The PDK used here is ASAP7 with modified .lib files: the timing, capacitance and power values were changed, while the .lef, .gds and wire RC files are unchanged. All results below are for the modified .lib, and differ from what the original PDK gives.

## src/rtl/byte_ram_arbiter.sv

```systemverilog
// Round-robin arbiter sharing one synchronous byte-wide RAM between the
// instruction-fetch port and the load/store data port.
module byte_ram_arbiter #(
  parameter int ADDRESS_WIDTH = 32,
  parameter int WAIT_STATES   = 1
) (
  input  logic                     clk,
  input  logic                     reset,
  input  logic                     fetch_req,
  input  logic [ADDRESS_WIDTH-1:0] fetch_addr,
  output logic                     fetch_busy,
  output logic [7:0]               fetch_data,
  input  logic                     data_req,
  input  logic                     data_we,
  input  logic [ADDRESS_WIDTH-1:0] data_addr,
  input  logic [7:0]               data_wdata,
  output logic                     data_busy,
  output logic [7:0]               data_rdata,
  output logic                     mem_en,
  output logic                     mem_we,
  output logic [ADDRESS_WIDTH-1:0] mem_addr,
  output logic [7:0]               mem_wdata,
  input  logic [7:0]               mem_rdata
);

  typedef enum logic {IDLE, ACCESS} state_t;
  typedef enum logic [1:0] {PORT_NONE, PORT_FETCH, PORT_DATA} port_t;

  state_t                     state_q, state_d;
  port_t                      active_q, active_d;
  port_t                      last_grant_q, last_grant_d;
  logic [4:0]                 cnt_q, cnt_d;
  logic                       f_pend_q, f_pend_d;
  logic                       d_pend_q, d_pend_d;
  logic [ADDRESS_WIDTH-1:0]   f_addr_q, f_addr_d;
  logic [ADDRESS_WIDTH-1:0]   d_addr_q, d_addr_d;
  logic                       d_we_q, d_we_d;
  logic [7:0]                 d_wdata_q, d_wdata_d;
  logic                       mem_en_q, mem_en_d;
  logic                       mem_we_q, mem_we_d;
  logic [ADDRESS_WIDTH-1:0]   mem_addr_q, mem_addr_d;
  logic [7:0]                 mem_wdata_q, mem_wdata_d;
  logic [7:0]                 fetch_data_q, fetch_data_d;
  logic [7:0]                 data_rdata_q, data_rdata_d;
  logic                       f_cand, d_cand;
  port_t                      grant;

  assign f_cand     = fetch_req | f_pend_q;
  assign d_cand     = data_req | d_pend_q;
  assign fetch_busy = fetch_req | f_pend_q | (active_q == PORT_FETCH);
  assign data_busy  = data_req | d_pend_q | (active_q == PORT_DATA);
  assign fetch_data = fetch_data_q;
  assign data_rdata = data_rdata_q;
  assign mem_en     = mem_en_q;
  assign mem_we     = mem_we_q;
  assign mem_addr   = mem_addr_q;
  assign mem_wdata  = mem_wdata_q;

  always_comb begin
    state_d      = state_q;
    active_d     = active_q;
    last_grant_d = last_grant_q;
    cnt_d        = cnt_q;
    f_pend_d     = f_pend_q;
    d_pend_d     = d_pend_q;
    f_addr_d     = f_addr_q;
    d_addr_d     = d_addr_q;
    d_we_d       = d_we_q;
    d_wdata_d    = d_wdata_q;
    mem_en_d     = 1'b0;
    mem_we_d     = 1'b0;
    mem_addr_d   = mem_addr_q;
    mem_wdata_d  = mem_wdata_q;
    fetch_data_d = fetch_data_q;
    data_rdata_d = data_rdata_q;
    grant        = PORT_NONE;

    if (fetch_req && !f_pend_q && active_q != PORT_FETCH) begin
      f_pend_d = 1'b1;
      f_addr_d = fetch_addr;
    end
    if (data_req && !d_pend_q && active_q != PORT_DATA) begin
      d_pend_d  = 1'b1;
      d_addr_d  = data_addr;
      d_we_d    = data_we;
      d_wdata_d = data_wdata;
    end

    case (state_q)
      IDLE: begin
        if (f_cand || d_cand) begin
          if (f_cand && d_cand)
            grant = (last_grant_q == PORT_DATA) ? PORT_FETCH : PORT_DATA;
          else
            grant = f_cand ? PORT_FETCH : PORT_DATA;
          if (grant == PORT_FETCH) begin
            mem_addr_d  = f_pend_q ? f_addr_q : fetch_addr;
            mem_we_d    = 1'b0;
            mem_wdata_d = '0;
            f_pend_d    = 1'b0;
          end else begin
            mem_addr_d  = d_pend_q ? d_addr_q : data_addr;
            mem_we_d    = d_pend_q ? d_we_q : data_we;
            mem_wdata_d = d_pend_q ? d_wdata_q : data_wdata;
            d_pend_d    = 1'b0;
          end
          mem_en_d     = 1'b1;
          cnt_d        = 5'(WAIT_STATES + 1);
          active_d     = grant;
          last_grant_d = grant;
          state_d      = ACCESS;
        end
      end
      ACCESS: begin
        // Counter holds through the strobe cycle, so it reaches 1 exactly
        // when read data is valid, WAIT_STATES+1 cycles after mem_en.
        if (!mem_en_q) begin
          if (cnt_q == 5'd1) begin
            if (active_q == PORT_FETCH)
              fetch_data_d = mem_rdata;
            else if (!d_we_q)
              data_rdata_d = mem_rdata;
            active_d = PORT_NONE;
            state_d  = IDLE;
          end else begin
            cnt_d = cnt_q - 5'd1;
          end
        end
      end
      default: state_d = IDLE;
    endcase
  end

  always_ff @(posedge clk or posedge reset) begin
    if (reset) begin
      state_q      <= IDLE;
      active_q     <= PORT_NONE;
      last_grant_q <= PORT_DATA;
      cnt_q        <= '0;
      f_pend_q     <= 1'b0;
      d_pend_q     <= 1'b0;
      f_addr_q     <= '0;
      d_addr_q     <= '0;
      d_we_q       <= 1'b0;
      d_wdata_q    <= '0;
      mem_en_q     <= 1'b0;
      mem_we_q     <= 1'b0;
      mem_addr_q   <= '0;
      mem_wdata_q  <= '0;
      fetch_data_q <= '0;
      data_rdata_q <= '0;
    end else begin
      state_q      <= state_d;
      active_q     <= active_d;
      last_grant_q <= last_grant_d;
      cnt_q        <= cnt_d;
      f_pend_q     <= f_pend_d;
      d_pend_q     <= d_pend_d;
      f_addr_q     <= f_addr_d;
      d_addr_q     <= d_addr_d;
      d_we_q       <= d_we_d;
      d_wdata_q    <= d_wdata_d;
      mem_en_q     <= mem_en_d;
      mem_we_q     <= mem_we_d;
      mem_addr_q   <= mem_addr_d;
      mem_wdata_q  <= mem_wdata_d;
      fetch_data_q <= fetch_data_d;
      data_rdata_q <= data_rdata_d;
    end
  end

endmodule
```

## config.mk

```make
export PLATFORM = asap7
export DESIGN_NAME = byte_ram_arbiter
export DESIGN_NICKNAME = d
export VERILOG_FILES = /design/src/rtl/byte_ram_arbiter.sv
export SDC_FILE = /design/constraint.sdc
export NUM_CORES = 1
export LEC_CHECK = 0
export BC_NLDM_LIB_FILES = /design/modified/asap7sc7p5t_AO_RVT_FF_nldm_211120.lib /design/modified/asap7sc7p5t_INVBUF_RVT_FF_nldm_220122.lib /design/modified/asap7sc7p5t_OA_RVT_FF_nldm_211120.lib /design/modified/asap7sc7p5t_SIMPLE_RVT_FF_nldm_211120.lib /design/modified/asap7sc7p5t_SEQ_RVT_FF_nldm_220123.lib
export BUFFER_PORTS_ARGS = -buffer_cell BUFx2_ASAP7_75t_R
export CAP_MARGIN = 0
export CORE_MARGIN = 2.5
export CORE_UTILIZATION = 60
export CORNER = BC
export CTS_BUF_LIST = BUFx8_ASAP7_75t_R BUFx16f_ASAP7_75t_R
export CTS_CLUSTER_DIAMETER = 50
export DETAILED_ROUTE_END_ITERATION = 6
export GPL_TIMING_DRIVEN = 0
export MAX_ROUTING_LAYER = M5
export PLACE_DENSITY = 0.85
export SLEW_MARGIN = 20
export SYNTH_ARGS = -nofsm -noshare
export SYNTH_HDL_FRONTEND = slang
export SYNTH_SLANG_ARGS = --single-unit
```

## constraint.sdc

```tcl
# times in ps, capacitances in fF
create_clock -name clk -period 660 [get_ports clk]
set_input_delay 99 -clock clk [delete_from_list [all_inputs] [get_ports clk]]
set_output_delay 99 -clock clk [all_outputs]
set_load 2 [all_outputs]
```

## asap7_excerpts/config.mk

```make
# From asap7/config.mk (excerpt)
# The design's config.mk overrides what is set with ?=.
export DONT_USE_CELLS          = *x1p*_ASAP7* *xp*_ASAP7*
export DONT_USE_CELLS          += SDF* ICG*
export MIN_ROUTING_LAYER       ?= M2
export MIN_CLK_ROUTING_LAYER   ?= M4
export MAX_ROUTING_LAYER       ?= M7
```

## asap7_excerpts/tech.lef

```lef
# From asap7/lef/asap7_tech_1x_201209.lef (excerpt)
LAYER M2
  TYPE ROUTING ;
  DIRECTION HORIZONTAL ;
  WIDTH 0.018 ;
  PITCH 0.045 0.036 ;
END M2
LAYER M3
  TYPE ROUTING ;
  DIRECTION VERTICAL ;
  PITCH 0.036 ;
  WIDTH 0.018 ;
END M3
LAYER M4
  TYPE ROUTING ;
  DIRECTION HORIZONTAL ;
  PITCH 0.048 ;
  WIDTH 0.024 ;
END M4
LAYER M5
  TYPE ROUTING ;
  DIRECTION VERTICAL ;
  PITCH 0.048 ;
  WIDTH 0.024 ;
END M5
LAYER M6
  TYPE ROUTING ;
  DIRECTION HORIZONTAL ;
  PITCH 0.064 ;
  WIDTH 0.032 ;
END M6
LAYER M7
  TYPE ROUTING ;
  DIRECTION VERTICAL ;
  PITCH 0.064 ;
  WIDTH 0.032 ;
  TYPE ROUTING ;
  DIRECTION VERTICAL ;
END M7
# From asap7/lef/asap7sc7p5t_28_R_1x_220121a.lef (excerpt)
SITE asap7sc7p5t
  CLASS CORE ;
  SIZE 0.054 BY 0.270 ;
END asap7sc7p5t
```

## asap7_excerpts/setRC.tcl

```tcl
# From asap7/setRC.tcl (excerpt)
# Resistance in kohm and capacitance in fF, per um of wire. Final timing uses extracted values instead.
set_layer_rc -layer M2 -resistance 4.62311E-02 -capacitance 1.84542E-01
set_layer_rc -layer M3 -resistance 3.63251E-02 -capacitance 1.53955E-01
set_layer_rc -layer M4 -resistance 2.03083E-02 -capacitance 1.89434E-01
set_layer_rc -layer M5 -resistance 1.93005E-02 -capacitance 1.71593E-01
set_layer_rc -layer M6 -resistance 1.18619E-02 -capacitance 1.76146E-01
set_layer_rc -layer M7 -resistance 1.25311E-02 -capacitance 1.47030E-01
set_wire_rc -signal -resistance 3.23151E-02 -capacitance 1.73323E-01
set_wire_rc -clock -resistance 5.13971E-02 -capacitance 1.44549E-01
```

## asap7_excerpts/modified/cells.lib

```liberty
/* Modified .lib (not the original ASAP7 values) */
/* An excerpt, not the whole library; the values are the modified ones that the flow read. It holds,
   for a selection of cell families, the type with the most total area after synthesis of run 1.
   Some cells of the worst setup path after layout of run 1 are included. Delay tables are given for
   some arcs of that path, cut to the rows and columns near its slews and loads. Further tables are
   examples, with their first few index points only. Units and nominal conditions, the same in each
   file, are given once. Other cells, attributes and tables are omitted. */
/* /design/modified/asap7sc7p5t_AO_RVT_FF_nldm_211120.lib (modified) */
library (asap7sc7p5t_AO_RVT_FF_nldm_211120) {
  delay_model : table_lookup;
  capacitive_load_unit (1,ff);
  leakage_power_unit : "1pW";
  time_unit : "1ps";
  voltage_unit : "1V";
  nom_voltage : 0.77;
  lu_table_template (delay_template_7x7_x1) {
    variable_1 : input_net_transition;
    variable_2 : total_output_net_capacitance;
  }
  cell (AO21x1_ASAP7_75t_R) {
    area : 0.08748;
    leakage_power () {
      value : 34.4463;
    }
    pin (Y) {
      direction : output;
      function : "(A1 * A2) + (B)";
      timing () {
        related_pin : "A1";
        timing_sense : positive_unate;
        timing_type : combinational;
        cell_rise (delay_template_7x7_x1) {
          index_1 ("5, 10");
          index_2 ("0.72, 1.44");
          values ( \
            "10.0905, 11.952", \
            "10.809, 12.6735" \
          );
        }
      }
    }
    pin (A1) {
      direction : input;
      capacitance : 0.589008;
      rise_capacitance : 0.589008;
      fall_capacitance : 0.581017;
    }
    pin (A2) {
      direction : input;
      capacitance : 0.602464;
      rise_capacitance : 0.602464;
      fall_capacitance : 0.602301;
    }
    pin (B) {
      direction : input;
      capacitance : 0.60274;
      rise_capacitance : 0.595477;
      fall_capacitance : 0.60274;
    }
  }
}
/* /design/modified/asap7sc7p5t_INVBUF_RVT_FF_nldm_220122.lib (modified) */
library (asap7sc7p5t_INVBUF_RVT_FF_nldm_211120) {
  lu_table_template (delay_template_7x7_x1) {
    variable_1 : input_net_transition;
    variable_2 : total_output_net_capacitance;
  }
  cell (BUFx2_ASAP7_75t_R) {
    area : 0.0729;
    leakage_power () {
      value : 35.6612;
    }
    pin (Y) {
      direction : output;
      function : "A";
      timing () {
        related_pin : "A";
        timing_sense : positive_unate;
        timing_type : combinational;
        cell_rise (delay_template_7x7_x1) {
          index_1 ("10, 20, 40, 80, 160");
          index_2 ("1.44, 2.88, 5.76, 11.52");
          values ( \
            "20.125, 23.3547, 29.0997, 39.9617", \
            "23.9508, 27.1603, 32.8908, 43.7513", \
            "29.1448, 32.4576, 38.207, 49.1711", \
            "35.8455, 39.3421, 45.2259, 56.1088", \
            "44.3419, 48.1572, 54.3301, 65.2046" \
          );
        }
      }
    }
    pin (A) {
      direction : input;
      capacitance : 0.628976;
      rise_capacitance : 0.628976;
      fall_capacitance : 0.62861;
    }
  }
  cell (INVx1_ASAP7_75t_R) {
    area : 0.04374;
    leakage_power () {
      value : 12.068;
    }
    pin (Y) {
      direction : output;
      function : "!A";
      timing () {
        related_pin : "A";
        timing_sense : negative_unate;
        timing_type : combinational;
        cell_rise (delay_template_7x7_x1) {
          index_1 ("5, 10");
          index_2 ("0.72, 1.44");
          values ( \
            "4.06697, 5.61338", \
            "5.22433, 6.9302" \
          );
        }
      }
    }
    pin (A) {
      direction : input;
      capacitance : 0.690553;
      rise_capacitance : 0.690515;
      fall_capacitance : 0.690553;
    }
  }
}
/* /design/modified/asap7sc7p5t_OA_RVT_FF_nldm_211120.lib (modified) */
library (asap7sc7p5t_OA_RVT_FF_nldm_211120) {
  lu_table_template (delay_template_7x7_x1) {
    variable_1 : input_net_transition;
    variable_2 : total_output_net_capacitance;
  }
  power_lut_template (power_template_7x7_x1) {
    variable_1 : input_transition_time;
    variable_2 : total_output_net_capacitance;
  }
  cell (OA21x2_ASAP7_75t_R) {
    area : 0.10206;
    leakage_power () {
      value : 44.9893;
    }
    pin (Y) {
      direction : output;
      function : "(A1 * B) + (A2 * B)";
      timing () {
        related_pin : "A1";
        timing_sense : positive_unate;
        timing_type : combinational;
        cell_rise (delay_template_7x7_x1) {
          index_1 ("5, 10");
          index_2 ("1.44, 2.88, 5.76");
          values ( \
            "13.2553, 15.4, 19.0736", \
            "14.4939, 16.6391, 20.3099" \
          );
        }
      }
      internal_power () {
        related_pin : "B";
        when : "(!A1 * A2)";
        rise_power (power_template_7x7_x1) {
          index_1 ("5, 10");
          index_2 ("1.44, 2.88");
          values ( \
            "0.283008, 0.296105", \
            "0.275318, 0.287546" \
          );
        }
      }
    }
    pin (A1) {
      direction : input;
      capacitance : 0.43285;
      rise_capacitance : 0.427084;
      fall_capacitance : 0.43285;
    }
    pin (A2) {
      direction : input;
      capacitance : 0.453943;
      rise_capacitance : 0.453943;
      fall_capacitance : 0.453895;
    }
    pin (B) {
      direction : input;
      capacitance : 0.445425;
      rise_capacitance : 0.445425;
      fall_capacitance : 0.440476;
    }
  }
}
/* /design/modified/asap7sc7p5t_SIMPLE_RVT_FF_nldm_211120.lib (modified) */
library (asap7sc7p5t_SIMPLE_RVT_FF_nldm_250407) {
  lu_table_template (delay_template_7x7) {
    variable_1 : input_net_transition;
    variable_2 : total_output_net_capacitance;
  }
  power_lut_template (power_template_7x7) {
    variable_1 : input_transition_time;
    variable_2 : total_output_net_capacitance;
  }
  cell (AND2x2_ASAP7_75t_R) {
    area : 0.08748;
    cell_leakage_power : 53.9198;
    leakage_power () {
      value : 53.9198;
    }
    pin (Y) {
      direction : output;
      function : "(A * B)";
      timing () {
        related_pin : "A";
        timing_sense : positive_unate;
        timing_type : combinational;
        cell_rise (delay_template_7x7) {
          index_1 ("5, 10");
          index_2 ("1.44, 2.88, 5.76");
          values ( \
            "18.4713, 21.6342, 27.0901", \
            "19.7043, 22.8641, 28.3128" \
          );
        }
      }
    }
    pin (A) {
      direction : input;
      capacitance : 0.492008;
      rise_capacitance : 0.492008;
      fall_capacitance : 0.482185;
    }
    pin (B) {
      direction : input;
      capacitance : 0.502;
      rise_capacitance : 0.501241;
      fall_capacitance : 0.502;
    }
  }
  cell (NAND2x1_ASAP7_75t_R) {
    area : 0.08748;
    cell_leakage_power : 30.6696;
    leakage_power () {
      value : 30.6696;
    }
    pin (Y) {
      direction : output;
      function : "(!A) + (!B)";
      timing () {
        related_pin : "A";
        timing_sense : negative_unate;
        timing_type : combinational;
        cell_rise (delay_template_7x7) {
          index_1 ("20, 40");
          index_2 ("5.76, 11.52");
          values ( \
            "35.4455, 55.8749", \
            "44.8766, 65.3062" \
          );
        }
      }
      internal_power () {
        related_pin : "B";
        rise_power (power_template_7x7) {
          index_1 ("5, 10");
          index_2 ("0.72, 1.44");
          values ( \
            "0.432517, 0.472881", \
            "0.394481, 0.429501" \
          );
        }
      }
    }
    pin (A) {
      direction : input;
      capacitance : 0.895553;
      rise_capacitance : 0.895553;
      fall_capacitance : 0.867607;
    }
    pin (B) {
      direction : input;
      capacitance : 0.896856;
      rise_capacitance : 0.89552;
      fall_capacitance : 0.896856;
    }
  }
  cell (NOR2x1_ASAP7_75t_R) {
    area : 0.08748;
    cell_leakage_power : 27.9825;
    leakage_power () {
      value : 27.9825;
    }
    pin (Y) {
      direction : output;
      function : "(!A * !B)";
      timing () {
        related_pin : "A";
        timing_sense : negative_unate;
        timing_type : combinational;
        cell_rise (delay_template_7x7) {
          index_1 ("5, 10");
          index_2 ("0.72, 1.44");
          values ( \
            "5.90341, 7.54702", \
            "6.96379, 8.65986" \
          );
        }
      }
    }
    pin (A) {
      direction : input;
      capacitance : 0.904235;
      rise_capacitance : 0.873783;
      fall_capacitance : 0.904235;
    }
    pin (B) {
      direction : input;
      capacitance : 0.916478;
      rise_capacitance : 0.916478;
      fall_capacitance : 0.914851;
    }
  }
  cell (OR2x2_ASAP7_75t_R) {
    area : 0.08748;
    pin (Y) {
      direction : output;
      function : "(A) + (B)";
      timing () {
        related_pin : "A";
        timing_sense : positive_unate;
        timing_type : combinational;
        cell_rise (delay_template_7x7) {
          index_1 ("40, 80");
          index_2 ("1.44, 2.88");
          values ( \
            "26.5055, 29.2605", \
            "33.0484, 35.9499" \
          );
        }
      }
    }
    pin (A) {
      direction : input;
      capacitance : 0.574119;
      rise_capacitance : 0.561511;
      fall_capacitance : 0.574119;
    }
    pin (B) {
      direction : input;
      capacitance : 0.572042;
      rise_capacitance : 0.572042;
      fall_capacitance : 0.571471;
    }
  }
  cell (OR3x1_ASAP7_75t_R) {
    area : 0.08748;
    cell_leakage_power : 43.684;
    leakage_power () {
      value : 43.684;
    }
    pin (Y) {
      direction : output;
      function : "(A) + (B) + (C)";
    }
    pin (A) {
      direction : input;
      capacitance : 0.653695;
      rise_capacitance : 0.653695;
      fall_capacitance : 0.652467;
    }
    pin (B) {
      direction : input;
      capacitance : 0.613187;
      rise_capacitance : 0.60146;
      fall_capacitance : 0.613187;
    }
    pin (C) {
      direction : input;
      capacitance : 0.646268;
      rise_capacitance : 0.633163;
      fall_capacitance : 0.646268;
    }
  }
  cell (TIEHIx1_ASAP7_75t_R) {
    area : 0.04374;
    cell_leakage_power : 0.354587;
    leakage_power () {
      value : 0.354587;
    }
    pin (H) {
      direction : output;
      function : "1";
    }
  }
}
/* /design/modified/asap7sc7p5t_SEQ_RVT_FF_nldm_220123.lib (modified) */
library (asap7sc7p5t_SEQ_RVT_FF_nldm_220123) {
  lu_table_template (delay_template_7x7) {
    variable_1 : input_net_transition;
    variable_2 : total_output_net_capacitance;
  }
  power_lut_template (passive_power_template_7x1) {
    variable_1 : input_transition_time;
  }
  cell (DFFASRHQNx1_ASAP7_75t_R) {
    area : 0.37908;
    leakage_power () {
      value : 68.6416;
    }
    pin (QN) {
      direction : output;
      function : "IQN";
      timing () {
        related_pin : "CLK";
        timing_sense : non_unate;
        timing_type : rising_edge;
        cell_fall (delay_template_7x7) {
          index_1 ("5, 10, 20, 40");
          index_2 ("2.88, 5.76, 11.52");
          values ( \
            "48.6269, 58.6455, 74.8027", \
            "50.2263, 60.2419, 76.3985", \
            "53.1431, 63.1592, 79.313", \
            "57.4462, 67.4704, 83.6341" \
          );
        }
      }
    }
    pin (CLK) {
      direction : input;
      capacitance : 0.52831;
      rise_capacitance : 0.52831;
      fall_capacitance : 0.528106;
      internal_power () {
        when : "(!D * !RESETN * !SETN * !QN)";
        rise_power (passive_power_template_7x1) {
          index_1 ("5, 10, 20");
          values ( \
            "0.4014, 0.395592, 0.389966" \
          );
        }
      }
    }
    pin (D) {
      direction : input;
      capacitance : 0.6546;
      rise_capacitance : 0.6546;
      fall_capacitance : 0.651537;
    }
    pin (RESETN) {
      direction : input;
      capacitance : 0.843054;
      rise_capacitance : 0.843054;
      fall_capacitance : 0.840318;
    }
    pin (SETN) {
      direction : input;
      capacitance : 1.22268;
      rise_capacitance : 1.22022;
      fall_capacitance : 1.22268;
    }
    ff (IQN,IQNN) {
      clear : "!SETN";
      clocked_on : "CLK";
      next_state : "!D";
      preset : "!RESETN";
    }
  }
}
```

Results with the modified .lib:
# Word level (Yosys, flattened, before mapping)
# Cells that the tools add are included.
# classes
n_eq_ne	11
mux	35
bitwise_logic	8
n_addsub	1
n_reduce_logical	13
# ops
op	n
$mux 32	3
$mux 1	16
$mux 2	8
$mux 8	2
$mux 5	3
$pmux 5 s2	1
$ne 2x2->1 const B	4
$reduce_and 3->1	2
$eq 5x1->1 const B	1
$logic_and 1x1->1	5
$reduce_and 5->1	1
$sub 5x1->5 const B	1
$eq 2x1->1 const B	2
$eq 2x2->1 const B	2
$ne 2x1->1 const B	2
$not 1->1	4
$or 1x1->1	4
$pmux 2 s2	1
$reduce_and 4->1	1
$logic_not 1->1	2
$pmux 1 s2	1
$reduce_and 2->1	1
$logic_or 1x1->1	1
# totals
input_bits	85
out_inout_bits	60
elab_cells	84
register_bits	143

# Longest topological paths before layout
# Gate-level depths: netlist of run 1.
# depth
word_depth	9
mapped_depth	6
depth_no_buf	5

# Least setup slack after synthesis of run 1
# Ideal clock, no wire load.
# synth_timing
path_type	input port to output port
startpoint	in fetch_req
endpoint	out fetch_busy
t_required_ps	561.0
path_slack_ps	356.4
t_arrival_ps	204.6
stages	4
cell_sequence	INVx1 > NAND2x1 > BUFx2 > OR2x2
# synth_via
elab_chain_cells	2
# synth_lines
element	line_no	rtl
from (decl)	9	input logic fetch_req,
$or 1x1->1 (2 in series)	50	assign fetch_busy = fetch_req | f_pend_q | (active_q == PORT_FETCH);
to (decl)	11	output logic fetch_busy,
# Every way passes these cells.

# Worst setup path after layout of run 1
# layout_timing
startpoint	reg f_pend_q
endpoint	out fetch_busy
# layout_via
elab_chain_cells	2
# layout_lines
element	line_no	rtl
from (decl)	33	logic f_pend_q, f_pend_d;
from (signal assigned)	157	f_pend_q <= f_pend_d;
$or 1x1->1 (2 in series)	50	
# Every way passes these cells.

# The excerpt's cells in the synthesized netlist of run 1
# synth_cell_usage
cell_type	n	area_um2
DFFASRHQNx1	143	54.208
OA21x2	102	10.410
NAND2x1	92	8.048
AO21x1	80	6.998
INVx1	98	4.287
BUFx2	50	3.645
NOR2x1	36	3.149
AND2x2	28	2.449
OR3x1	2	0.175
OR2x2	1	0.087
TIEHIx1	1	0.044
other types (20)	142	21.141
all cells	775	114.643

# Slew, load and delay along the final worst setup path of run 1
# Extracted parasitics: loads include the wires, and delays are computed at the effective capacitance, not at the whole load.
# layout_launch
path_type	flip-flop to output port
launch_clock_arrival_ps	87.8
# layout_arcs
cell_type	pins	edge_in_out	input_wire_delay_ps	in_slew_ps	output_load_fF	arc_delay_ps
DFFASRHQNx1	CLK -> QN	rise -> fall	0.0	14.9	4.07	55.6
NAND2x1	A -> Y	fall -> rise	0.3	35.4	7.43	48.1
BUFx2	A -> Y	rise -> rise	0.9	71.8	10.83	52.0
OR2x2	A -> Y	rise -> rise	1.0	53.6	1.41	28.6
BUFx2	A -> Y	rise -> rise	0.3	10.4	2.25	22.0
# layout_path_end
t_arrival_ps	296.8
t_required_ps	561.0
path_slack_ps	264.2

Results with the modified .lib:
==> summary.txt, run 1 <==
Routing
  – Post-route DRC violation count: 0
  – Wirelength, routed: 2780 um
  – M3 routed WL: 1320 um
  – DRT M2 WL: 913 um
  – M4 Routed Length: 380 um
  – Via Count: 8397
  – Wire per inst: 2.32 um
  – Vias per Instance: 7.03
  – DRT antenna net count: 0
  – Iteration-0 DRC Markers: 136
  – Drt pass-1 iters: 5

Synth
  – FF+latch count, synth: 143
  – Synth Cell Area: 115 um^2
  – Synth Warn #: 1
  – Register area share after synthesis: 47.3%
  – Distinct cells, synth: 31
  – Syn Inst Count: 775
  – Mean Syn Cell Area: 0.148 um^2

Global route
  – Largest net degree at the start of global routing: 57
  – Number of global-route vias before repair: 7868
  – Total track usage: 12.2%
  – Global-route wire length before repair: 4270 um
  – Congestion Overflow GR: 0

STA
  – Worst Skew: 6.90 ps
  – RSZ-0062 raised after global routing: false
  – Fin Hold WS: 25.8 ps
  – Fmax: 2530 MHz
  – Max Slew Vio Count: 0
  – Slew @ Worst Pin: 165 ps
  – Total Negative Setup Slacks: 0 ps
  – Final Hold Fails: 0
  – Fin crit share: 60.0%
  – Final Setup Violations: 0
  – Relative max-transition margin: 48.3%
  – Minimum clock period: 396 ps

CTS
  – Worst-path clk slew: 16 ps
  – Post-CTS setup repair buffer count: 0
  – H-tree depth reported by CTS: 4
  – Clk sinks: 143
  – Post-CTS Hold Buffers: 0
  – Maximum clock path buffer count: 2
  – CTS tree: built
  – Post-CTS Resized: 0
  – CTS Buf Count: 17
  – Clk Latency, worst-skew pair: 89 ps
  – Clock Tree Root: BUFx8

Floorplanning
  – Die Area: 354 um^2
  – Core area: 186 um^2
  – Starting Density: 61.7%
  – I/O pin count: 145
  – Die width: 18.8 um
  – Die height: 18.8 um
  – Row count: 50

Final layout
  – Register area: 54.2 um^2
  – P&R area growth vs syn: 23.5%
  – Layout cell share with drive strength beyond 1: 37.4%
  – Area of the multi-input gates: 51.4 um^2
  – Fin util: 76.2%
  – Final nets: 1167
  – Antenna Cells: 0
  – Fill count: 933

Worst setup path
  – Worst EP arrival: 297 ps
  – CP most frequent cell: BUFx2
  – CP endpoint kind: output port
  – Worst Path Buf+Inv: 2
  – Crit path kind: flop to output port
  – Worst EP required: 561 ps
  – CP top delay family: simple AND/OR/NAND/NOR gates
  – Slowest-stage cell, CP: DFFASRHQNx1
  – CP Max Fanout: 10
  – CP Cell Sequence: NAND2x1 -> BUFx2 -> OR2x2 -> BUFx2
  – CP peak stage delay: 56 ps
  – CP Launch Type: flop

Run
  – Max Cap Viol: 0

Power and ir drop
  – PD cells: 17400 nW/um^2
  – Static Leak: 28.8 nW
  – VDD IR max: 4.89 mV

Worst hold path
  – HP Class: primary input to flop

Outcome
  – Status: finished, final reports clean

Placement
  – IO Port Bufs: 144
  – RePlAce Congestion: 0.629
  – Detailed Place HPWL: 2100 um
## cell type report
class / count / share of cell area [%]
Tap cell: 100 / 2.06
Tie cell: 143 / 4.42
Buffer: 61 / 3.30
Sequential cell: 143 / 38.3
Timing Repair Buffer: 146 / 7.87
Clock inverter: 14 / 0.814
Clock buffer: 18 / 3.87
Multi-Input combinational cell: 471 / 36.3
Inverter: 99 / 3.09
## state kept, by name, indices dropped and copies added, names as in the netlist
signal	flops
mem_we	1
fetch_data	8
d_wdata_q	8
d_addr_q	32
f_addr_q	32
mem_addr	32
d_pend_q	1
state_q	1
last_grant_q	2
active_q	2
cnt_q	5
mem_wdata	8
f_pend_q	1
mem_en	1
data_rdata	8
d_we_q	1
## through the flow
| stage | power, mW | cells | worst slack (ps) | instance area [um^2] |
|---|---|---|---|---|
| global placement | 1.97 | 1161 | 153 | 134 |
| finish | 2.46 | 1195 | 264 | 142 |
| global route | 2.53 | 1195 | 256 | 142 |
| detailed placement | 1.99 | 1163 | 298 | 135 |
| floorplan | 1.79 | 917 | 250 | 121 |
| CTS | 2.47 | 1195 | 263 | 142 |
## where the power goes
part | leakage, nW | switching, mW | internal [mW]
logic | 19.9 | 0.456 | 0.733
clock network | 2.57 | 0.166 | 0.317
registers | 6.25 | 0.0960 | 0.696
total | 28.8 | 0.718 | 1.75
## per-layer routing
metal	vias up	part of all wire [%]	GRT usage [%]
M1	3093	-	-
M2	4545	33	19.6
M3	643	47	18.4
M4	116	14	4.13
M5	0	5.9	3.82
M6	0	0	-
M7	-	0	-
## synth_stat cells
cell type	instances	share of area, %
NAND2x1	92	7.0
AO22x1	1	0.11
AO32x1	1	0.10
AND3x1	28	2.1
OA31x2	25	4.8
AND2x2	28	2.1
OR3x1	2	0.15
NAND2x2	3	0.38
AND4x1	10	0.89
AOI22x1	2	0.25
NOR2x1	36	2.7
OAI22x1	8	1.0
BUFx3	10	0.76
AOI221x1	27	4.8
AND5x1	2	0.20
AO211x2	2	0.41
AO221x1	9	1.1
AOI21x1	1	0.10
BUFx2	50	3.2
AO21x1	80	6.1
BUFx6f	1	0.13
INVx2	1	0.051
OA211x2	8	0.81
TIEHIx1	1	0.038
OAI21x1	1	0.10
OR2x2	1	0.076
INVx1	98	3.7
AOI211x1	1	0.15
OR4x2	1	0.10
DFFASRHQNx1	143	47
OA21x2	102	9.1
## worst paths after layout
path | from | end | slack, ps | cells after the start
worst max-delay path | f_pend_q | fetch_busy | 264 | 4
worst min-delay path | data_we | d_we_q | 26 | 2
worst max register to register | f_pend_q | mem_addr[12] | 428 | 5
worst min register to register | mem_wdata[0] | mem_wdata[0] | 37 | 1
max in group asynchronous | reset | last_grant_q[1] | 447 | 4
min in group asynchronous | reset | fetch_data[4] | 26 | 2
## layout by cell type, fill, tap and decap left out
cell type    synthesis  final
INVx1               98     99
AND4x1              10     10
AOI21x1              1      1
OA31x2              25     25
OA21x2             102    102
OR4x2                1      1
NOR2x1              36     36
BUFx6f               1      1
AOI211x1             1      1
BUFx16f              0     18
INVx6                0      2
AO21x1              80     80
OA211x2              8      8
AO22x1               1      1
AO211x2              2      2
OAI22x1              8      8
TIEHIx1              1    143
AND3x1              28     28
DFFASRHQNx1        143    143
NAND2x2              3      3
NAND2x1             92     92
AO221x1              9      9
BUFx8                0      2
INVx4                0      6
INVx2                1      2
INVx5                0      1
AND5x1               2      2
AND2x2              28     28
INVx3                0      3
BUFx3               10     10
OR2x2                1      1
OAI21x1              1      1
AOI221x1            27     27
OR3x1                2      2
BUFx2               50    194
AO32x1               1      1
AOI22x1              2      2
## logic make-up (layout without fill, tap and decap cells)
family | after synthesis | count (layout) | share of synthesized area (%)
AOI/OAI and AO/OA | 268 | 268 | 29.0
and+or+nand+nor | 203 | 203 | 15.8
buffers and inverters | 160 | 338 | 7.86
DFF | 143 | 143 | 47.3
other | 1 | 143 | 0.0382
## worst reg2reg max path: cells and delay by family (launching register included)
| family | cells | stage delay (ps) |
|---|---|---|
| simple gates | 2 | 81 |
| flops | 1 | 55 |
| buf+inv | 2 | 53 |
| compound gates | 1 | 26 |
(Power assumes the default switching activity.)
==> inputs of run 2 (changes only) <==
--- a/config.mk
+++ b/config.mk
@@ -9,14 +9,14 @@
 export BUFFER_PORTS_ARGS = -buffer_cell BUFx2_ASAP7_75t_R
 export CAP_MARGIN = 0
 export CORE_MARGIN = 2.5
-export CORE_UTILIZATION = 60
+export CORE_UTILIZATION = 52
 export CORNER = BC
 export CTS_BUF_LIST = BUFx8_ASAP7_75t_R BUFx16f_ASAP7_75t_R
 export CTS_CLUSTER_DIAMETER = 50
 export DETAILED_ROUTE_END_ITERATION = 6
 export GPL_TIMING_DRIVEN = 0
 export MAX_ROUTING_LAYER = M5
-export PLACE_DENSITY = 0.85
+export PLACE_DENSITY = 0.79
 export SLEW_MARGIN = 20
 export SYNTH_ARGS = -nofsm -noshare
 export SYNTH_HDL_FRONTEND = slang
==> constraint.sdc (replaced) <==
# times in ps, capacitances in fF
create_clock -name clk -period 325 [get_ports clk]
set_input_delay 48.75 -clock clk [delete_from_list [all_inputs] [get_ports clk]]
set_output_delay 48.75 -clock clk [all_outputs]
set_load 2 [all_outputs]
Results with the modified .lib:
==> summary.txt, run 2 (synthesis gave the netlist of run 1 again) <==
Floorplanning
  – I/O pin count: 145 (unchanged)
  – Die height: 19.8 um (+5.5%)
  – Row count: 54 (+8.0%)
  – Core area: 216 um^2 (+16%)
  – Starting Density: 53.1% (-8.5 points)
  – Die width: 19.8 um (+5.5%)
  – Die Area: 394 um^2 (+11%)

Worst setup path
  – CP Max Fanout: 10 (unchanged)
  – CP Launch Type: flop
  – Worst EP arrival: 263 ps (-34 ps)
  – Crit path kind: flop to output port
  – CP endpoint kind: output port
  – Worst EP required: 276 ps (-285 ps)

Placement
  – RePlAce Congestion: 0.610 (-3.1%)
  – Detailed Place HPWL: 2120 um (+1.0%)
  – IO Port Bufs: 144 (unchanged)
  – Placed Cells incl. Taps: 1171 (+0.69%)

Power and ir drop
  – Static Leak: 31.9 nW (+11%)
  – Pint: 3.63 mW (+110%)
  – PD cells: 33000 nW/um^2 (+90%)
  – Switching share of power: 28.7% (-0.49 points)
  – Combinational power share: 48.6% (+0.3 points)
  – Clock power frac: 19.8% (+0.2 points)
  – VDD IR max: 11.3 mV (+130%)
  – NetSw: 1.46 mW (+100%)
  – Sequential Power Share: 31.6% (-0.5 points)

CTS
  – H-tree depth reported by CTS: 4 (unchanged)
  – CTS tree: built
  – Clock Tree Root: BUFx8
  – CTS Buf Count: 17 (unchanged)
  – Clk sinks: 143 (unchanged)
  – Worst-path clk slew: 15 ps (about the same)
  – Maximum clock path buffer count: 2 (unchanged)
  – Clk Latency, worst-skew pair: 87 ps (about the same)

STA
  – Total Negative Setup Slacks: 0 ps (unchanged)
  – Relative max-transition margin: 63.1% (+15 points)
  – Final Setup Violations: 0 (unchanged)
  – Slew @ Worst Pin: 118 ps (-47.4 ps)
  – Minimum clock period: 312 ps
  – Final Hold Fails: 0 (unchanged)
  – Fin crit share: 95.9%
  – Fmax: 3210 MHz
  – RSZ-0062 raised after global routing: false
  – Max Slew Vio Count: 0 (unchanged)
  – Worst Skew: 7.15 ps (+0.256 ps)

Final layout
  – P&R area growth vs syn: 34.5%
  – Antenna Cells: 0 (unchanged)
  – Fin util: 71.5% (-4.7 points)
  – Final nets: 1334 (+14%)
  – Fill count: 1074 (+15%)
  – Most common cell after layout, fill and taps aside: BUFx2
  – Most frequent cells in the layout: BUFx2, DFFASRHQNx1, TIEHIx1
  – Layout cell share with drive strength beyond 1: 45.7% (+8.4 points)
  – Non-Filler Instances: 1370 (+15%)

Global route
  – Total track usage: 11.6% (-0.60 points)
  – Number of global-route vias before repair: 8456 (+7.5%)
  – Global-route wire length before repair: 4480 um (+4.9%)
  – Congestion Overflow GR: 0 (unchanged)
  – Largest net degree at the start of global routing: 58 (+1.8%)

Run
  – Max Cap Viol: 0 (unchanged)

Worst hold path
  – HP Class: primary input to flop

Routing
  – Wirelength, routed: 2930 um (+5.6%)
  – Iteration-0 DRC Markers: 185 (+36%)
  – Wire per inst: 2.14 um (-7.9%)
  – Vias per Instance: 6.80 (-3.2%)
  – DRT antenna net count: 0 (unchanged)
  – Via Count: 9314 (+11%)
  – Drt pass-1 iters: 4 (-1)
  – Post-route DRC violation count: 0 (unchanged)

Outcome
  – Status: finished, final reports clean
==> run 2: cell types whose count changed in the layout (fill, tap and decap cells not counted), sizes merged <==
cell,change
INV,-3
BUF,+170
==> run 2: path summary, 6_finish.rpt <==
| kind | slack [ps] | from | end | depth (start not counted) |
|---|---|---|---|---|
| worst min-delay path | 7 | data_wdata[7] | mem_wdata[7] | 5 |
| worst max register to register | 63 | d_pend_q | mem_addr[13] | 6 |
| max in group asynchronous | 197 | reset | last_grant_q[1] | 5 |
| worst max-delay path | 13 | active_q[0] | fetch_busy | 5 |
| worst min register to register | 37 | mem_wdata[2] | mem_wdata[2] | 1 |
| min in group asynchronous | 9 | reset | data_rdata[5] | 4 |
==> run 2: cell type report <==
type	count	area, um^2	share of cell area [%]
Sequential cell	143	54.2	35.1
Clock buffer	21	6.01	3.89
Clock inverter	11	0.787	0.510
Multi-Input combinational cell	471	51.4	33.3
Buffer	59	4.52	2.93
Inverter	99	4.37	2.84
Tie cell	143	6.25	4.06
Timing Repair Buffer	315	23.5	15.2
Tap cell	108	3.15	2.04
==> run 2: through the flow <==
step | hold slack (ps) | power [mW] | setup slack (ps) | cell area, um^2
6_report | 7.28 | 5.09 | 13.2 | 154
5_1_grt | 5.62 | 5.23 | 3.63 | 154
4_1_cts | 4.83 | 5.08 | 6.72 | 154
3_5_place_dp | 37.2 | 4.03 | 63.8 | 135
3_3_place_gp | 37.0 | 4.01 | 55.6 | 135
2_1_floorplan | 35.6 | 3.62 | 118 | 121
==> run 2: power by group through the flow <==
stage	Clock (mW)	Sequential [mW]	Combinational, mW
2_1_floorplan	0	1.61	2.01
3_3_place_gp	0	1.63	2.38
3_5_place_dp	0	1.63	2.41
4_1_cts	1.01	1.61	2.47
5_1_grt	1.03	1.63	2.57
6_report	1.01	1.61	2.47
==> run 2: per-layer routing <==
| layer | wire length (um) | track usage [%] | vias up |
|---|---|---|---|
| M7 | 0 | - | - |
| M6 | 0 | - | 0 |
| M5 | 145 | 2.80 | 0 |
| M4 | 390 | 3.35 | 110 |
| M3 | 1420 | 17.9 | 689 |
| M2 | 979 | 19.3 | 5088 |
| M1 | - | - | 3427 |
==> run 2: timing repair <==
item	4_1_cts	5_1_grt
endpoints found under the hold margin	166	0
hold buffers	166	0
gates resized for setup	1	0
setup buffers	1	2
endpoints found under the setup margin	2	1
gates cloned	0	0
==> run 2: worst max-delay path, stage by stage (launching register included) <==
cell and delay (ps):
DFFASRHQNx1 52, INVx1 14, AND2x2 26, BUFx2 37
OR2x2 24, BUFx2 22
==> inputs of run 3 (changes only) <==
--- a/config.mk
+++ b/config.mk
@@ -17,6 +17,7 @@
 export GPL_TIMING_DRIVEN = 0
 export MAX_ROUTING_LAYER = M5
 export PLACE_DENSITY = 0.79
+export RECOVER_POWER = 50
 export SLEW_MARGIN = 20
 export SYNTH_ARGS = -nofsm -noshare
 export SYNTH_HDL_FRONTEND = slang
Results with the modified .lib:
==> summary.txt, run 3 (synthesis gave the netlist of run 1 again) <==
STA
  – Final Setup Violations: 0 (unchanged)
  – Setup WS post-layout: 16.5 ps (+3.24 ps)
  – Total Negative Setup Slacks: 0 ps (unchanged)
  – Minimum clock period: 309 ps (-3.24 ps)
  – Fmax: 3240 MHz (+1.1%)
  – Worst Skew: 8.03 ps (+0.883 ps)
  – Relative max-transition margin: 7.60% (-56 points)
  – RSZ-0062 raised after global routing: false
  – Fin crit share: 94.9% (-1.0 points)
  – Max Slew Vio Count: 0 (unchanged)
  – Fin Hold WS: 7.07 ps (-0.206 ps)
  – Final Hold Fails: 0 (unchanged)
  – Slew @ Worst Pin: 296 ps (+178 ps)

Power and ir drop
  – PD cells: 33100 nW/um^2 (+0.33%)
  – Sequential Power Share: 31.7% (about the same)
  – NetSw: 1.45 mW (-0.35%)
  – VDD IR max: 11.3 mV (about the same)
  – Static Leak: 31.5 nW (-1.2%)
  – Combinational power share: 48.5% (about the same)
  – Pint: 3.63 mW (about the same)
  – PnR Total Power: 5.08 mW (-0.13%)
  – Switching share of power: 28.6% (-0.064 points)
  – Clock power frac: 19.8% (about the same)

Worst setup path
  – CP Max Fanout: 10 (unchanged)
  – Reg2Reg Depth: 6 (unchanged)
  – Worst Path Buf+Inv: 3 (unchanged)
  – Worst EP arrival: 260 ps (-3 ps)
  – CP most frequent cell: BUFx2
  – CP top delay family: buffers and inverters
  – CP Cell Sequence: INVx1 -> AND2x2 -> BUFx2 -> OR2x2 -> BUFx2
  – Worst EP required: 276 ps (about the same)
  – Crit. path cell count: 5 (unchanged)
  – CP Launch Type: flop
  – CP peak stage delay: 52 ps (about the same)
  – Crit path kind: flop to output port
  – Slowest-stage cell, CP: DFFASRHQNx1
  – CP endpoint kind: output port

Final layout
  – Most common cell after layout, fill and taps aside: BUFx2
  – Area of the multi-input gates: 51.3 um^2 (-0.26%)
  – Most frequent cells in the layout: BUFx2, DFFASRHQNx1, TIEHIx1
  – Design area: 154 um^2 (-0.45%)
  – Fill count: 1078 (+0.37%)
  – Final nets: 1334 (unchanged)
  – Register area: 54.2 um^2 (unchanged)
  – P&R area growth vs syn: 33.9%
  – Layout cell share with drive strength beyond 1: 45.3% (-0.40 points)
  – Antenna Cells: 0 (unchanged)

Routing
  – Post-route DRC violation count: 0 (unchanged)
  – DRT antenna net count: 0 (unchanged)
  – Wirelength, routed: 2930 um (-0.14%)
  – Iteration-0 DRC Markers: 224 (+21%)
  – Via Count: 9225 (-0.96%)
  – Drt pass-1 iters: 4 (unchanged)
  – Vias per Instance: 6.73 (-0.96%)
  – Wire per inst: 2.14 um (-0.14%)

Global route
  – Global-route wire length before repair: 4480 um (unchanged)
  – Congestion Overflow GR: 0 (unchanged)
  – Largest net degree at the start of global routing: 58 (unchanged)
  – Number of global-route vias before repair: 8456 (unchanged)
  – Total track usage: 11.6% (unchanged)

Placement
  – Detailed Place HPWL: 2120 um (unchanged)
  – IO Port Bufs: 144 (unchanged)
  – RePlAce Congestion: 0.610 (unchanged)
  – Pre-CTS setup slack: 63.8 ps (unchanged)
  – DP Area: 135 um^2 (unchanged)

CTS
  – Worst-path clk slew: 15 ps (about the same)
  – CTS Buf Count: 17 (unchanged)
  – H-tree depth reported by CTS: 4 (unchanged)
  – CTS tree: built
  – Clk Latency, worst-skew pair: 88 ps (about the same)
  – Clock Tree Root: BUFx8
  – Maximum clock path buffer count: 2 (unchanged)
  – Clk sinks: 143 (unchanged)

Floorplanning
  – Row count: 54 (unchanged)
  – Core area: 216 um^2 (unchanged)
  – Die width: 19.8 um (unchanged)
  – I/O pin count: 145 (unchanged)
  – Die height: 19.8 um (unchanged)
  – Die Area: 394 um^2 (unchanged)
  – Starting Density: 53.1% (unchanged)

Outcome
  – Status: finished, final reports clean

Run
  – Max Cap Viol: 0 (unchanged)

Worst hold path
  – Hold path depth: 5 (unchanged)
  – HP Class: primary input to flop
run 3: layout make-up:
type                            instances  area share [%]
Sequential cell                       143            35.3
Multi-Input combinational cell        471            33.4
Timing Repair Buffer                  315            15.0
Tie cell                              143            4.07
Clock buffer                           21            3.91
Buffer                                 59            2.93
Inverter                               99            2.82
Tap cell                              108            2.05
Clock inverter                         11           0.513
run 3: routing by layer:
| metal | track usage (%) | routed length (um) | up-vias |
|---|---|---|---|
| M1 | - | - | 3427 |
| M6 | - | 0 | 0 |
| M5 | 2.80 | 146 | 0 |
| M3 | 17.9 | 1420 | 642 |
| M2 | 19.3 | 983 | 5051 |
| M4 | 3.35 | 375 | 105 |
| M7 | - | 0 | - |
run 3: power by group through the flow:
stage	registers, mW	logic [mW]	clock network (mW)
after floorplan	1.61	2.01	0
after global placement	1.63	2.38	0
after detailed placement	1.63	2.41	0
after CTS	1.61	2.47	1.01
after global routing	1.63	2.56	1.03
final	1.61	2.46	1.01
run 3: final timing paths:
kind | start | end | slack, ps
max in group asynchronous | reset | last_grant_q[1] | 41
worst max-delay path | active_q[0] | fetch_busy | 16
worst min register to register | mem_wdata[2] | mem_wdata[2] | 37
worst max register to register | d_pend_q | mem_addr[13] | 38
min in group asynchronous | reset | data_rdata[5] | 41
worst min-delay path | data_wdata[7] | mem_wdata[7] | 7
run 3: through the flow:
stage / util [%] / cells
global route: 71.2 / 1370
detailed placement: 62.7 / 1171
CTS: 71.4 / 1368
floorplan: - / 917
finish: 71.2 / 1370
global placement: 62.4 / 1169
run 3: timing repair:
action | in CTS | in global routing
hold endpoints to repair | 166 | 0
setup buffers | 1 | 2
gates resized for setup | 1 | 0
hold buffers | 166 | 0
setup endpoints to repair | 2 | 1
run 3: worst min-delay path, stage by stage:
cell and delay [ps]:
BUFx2 15, BUFx2 19, NAND2x1 9, OA21x2 11, OAI22x1 5
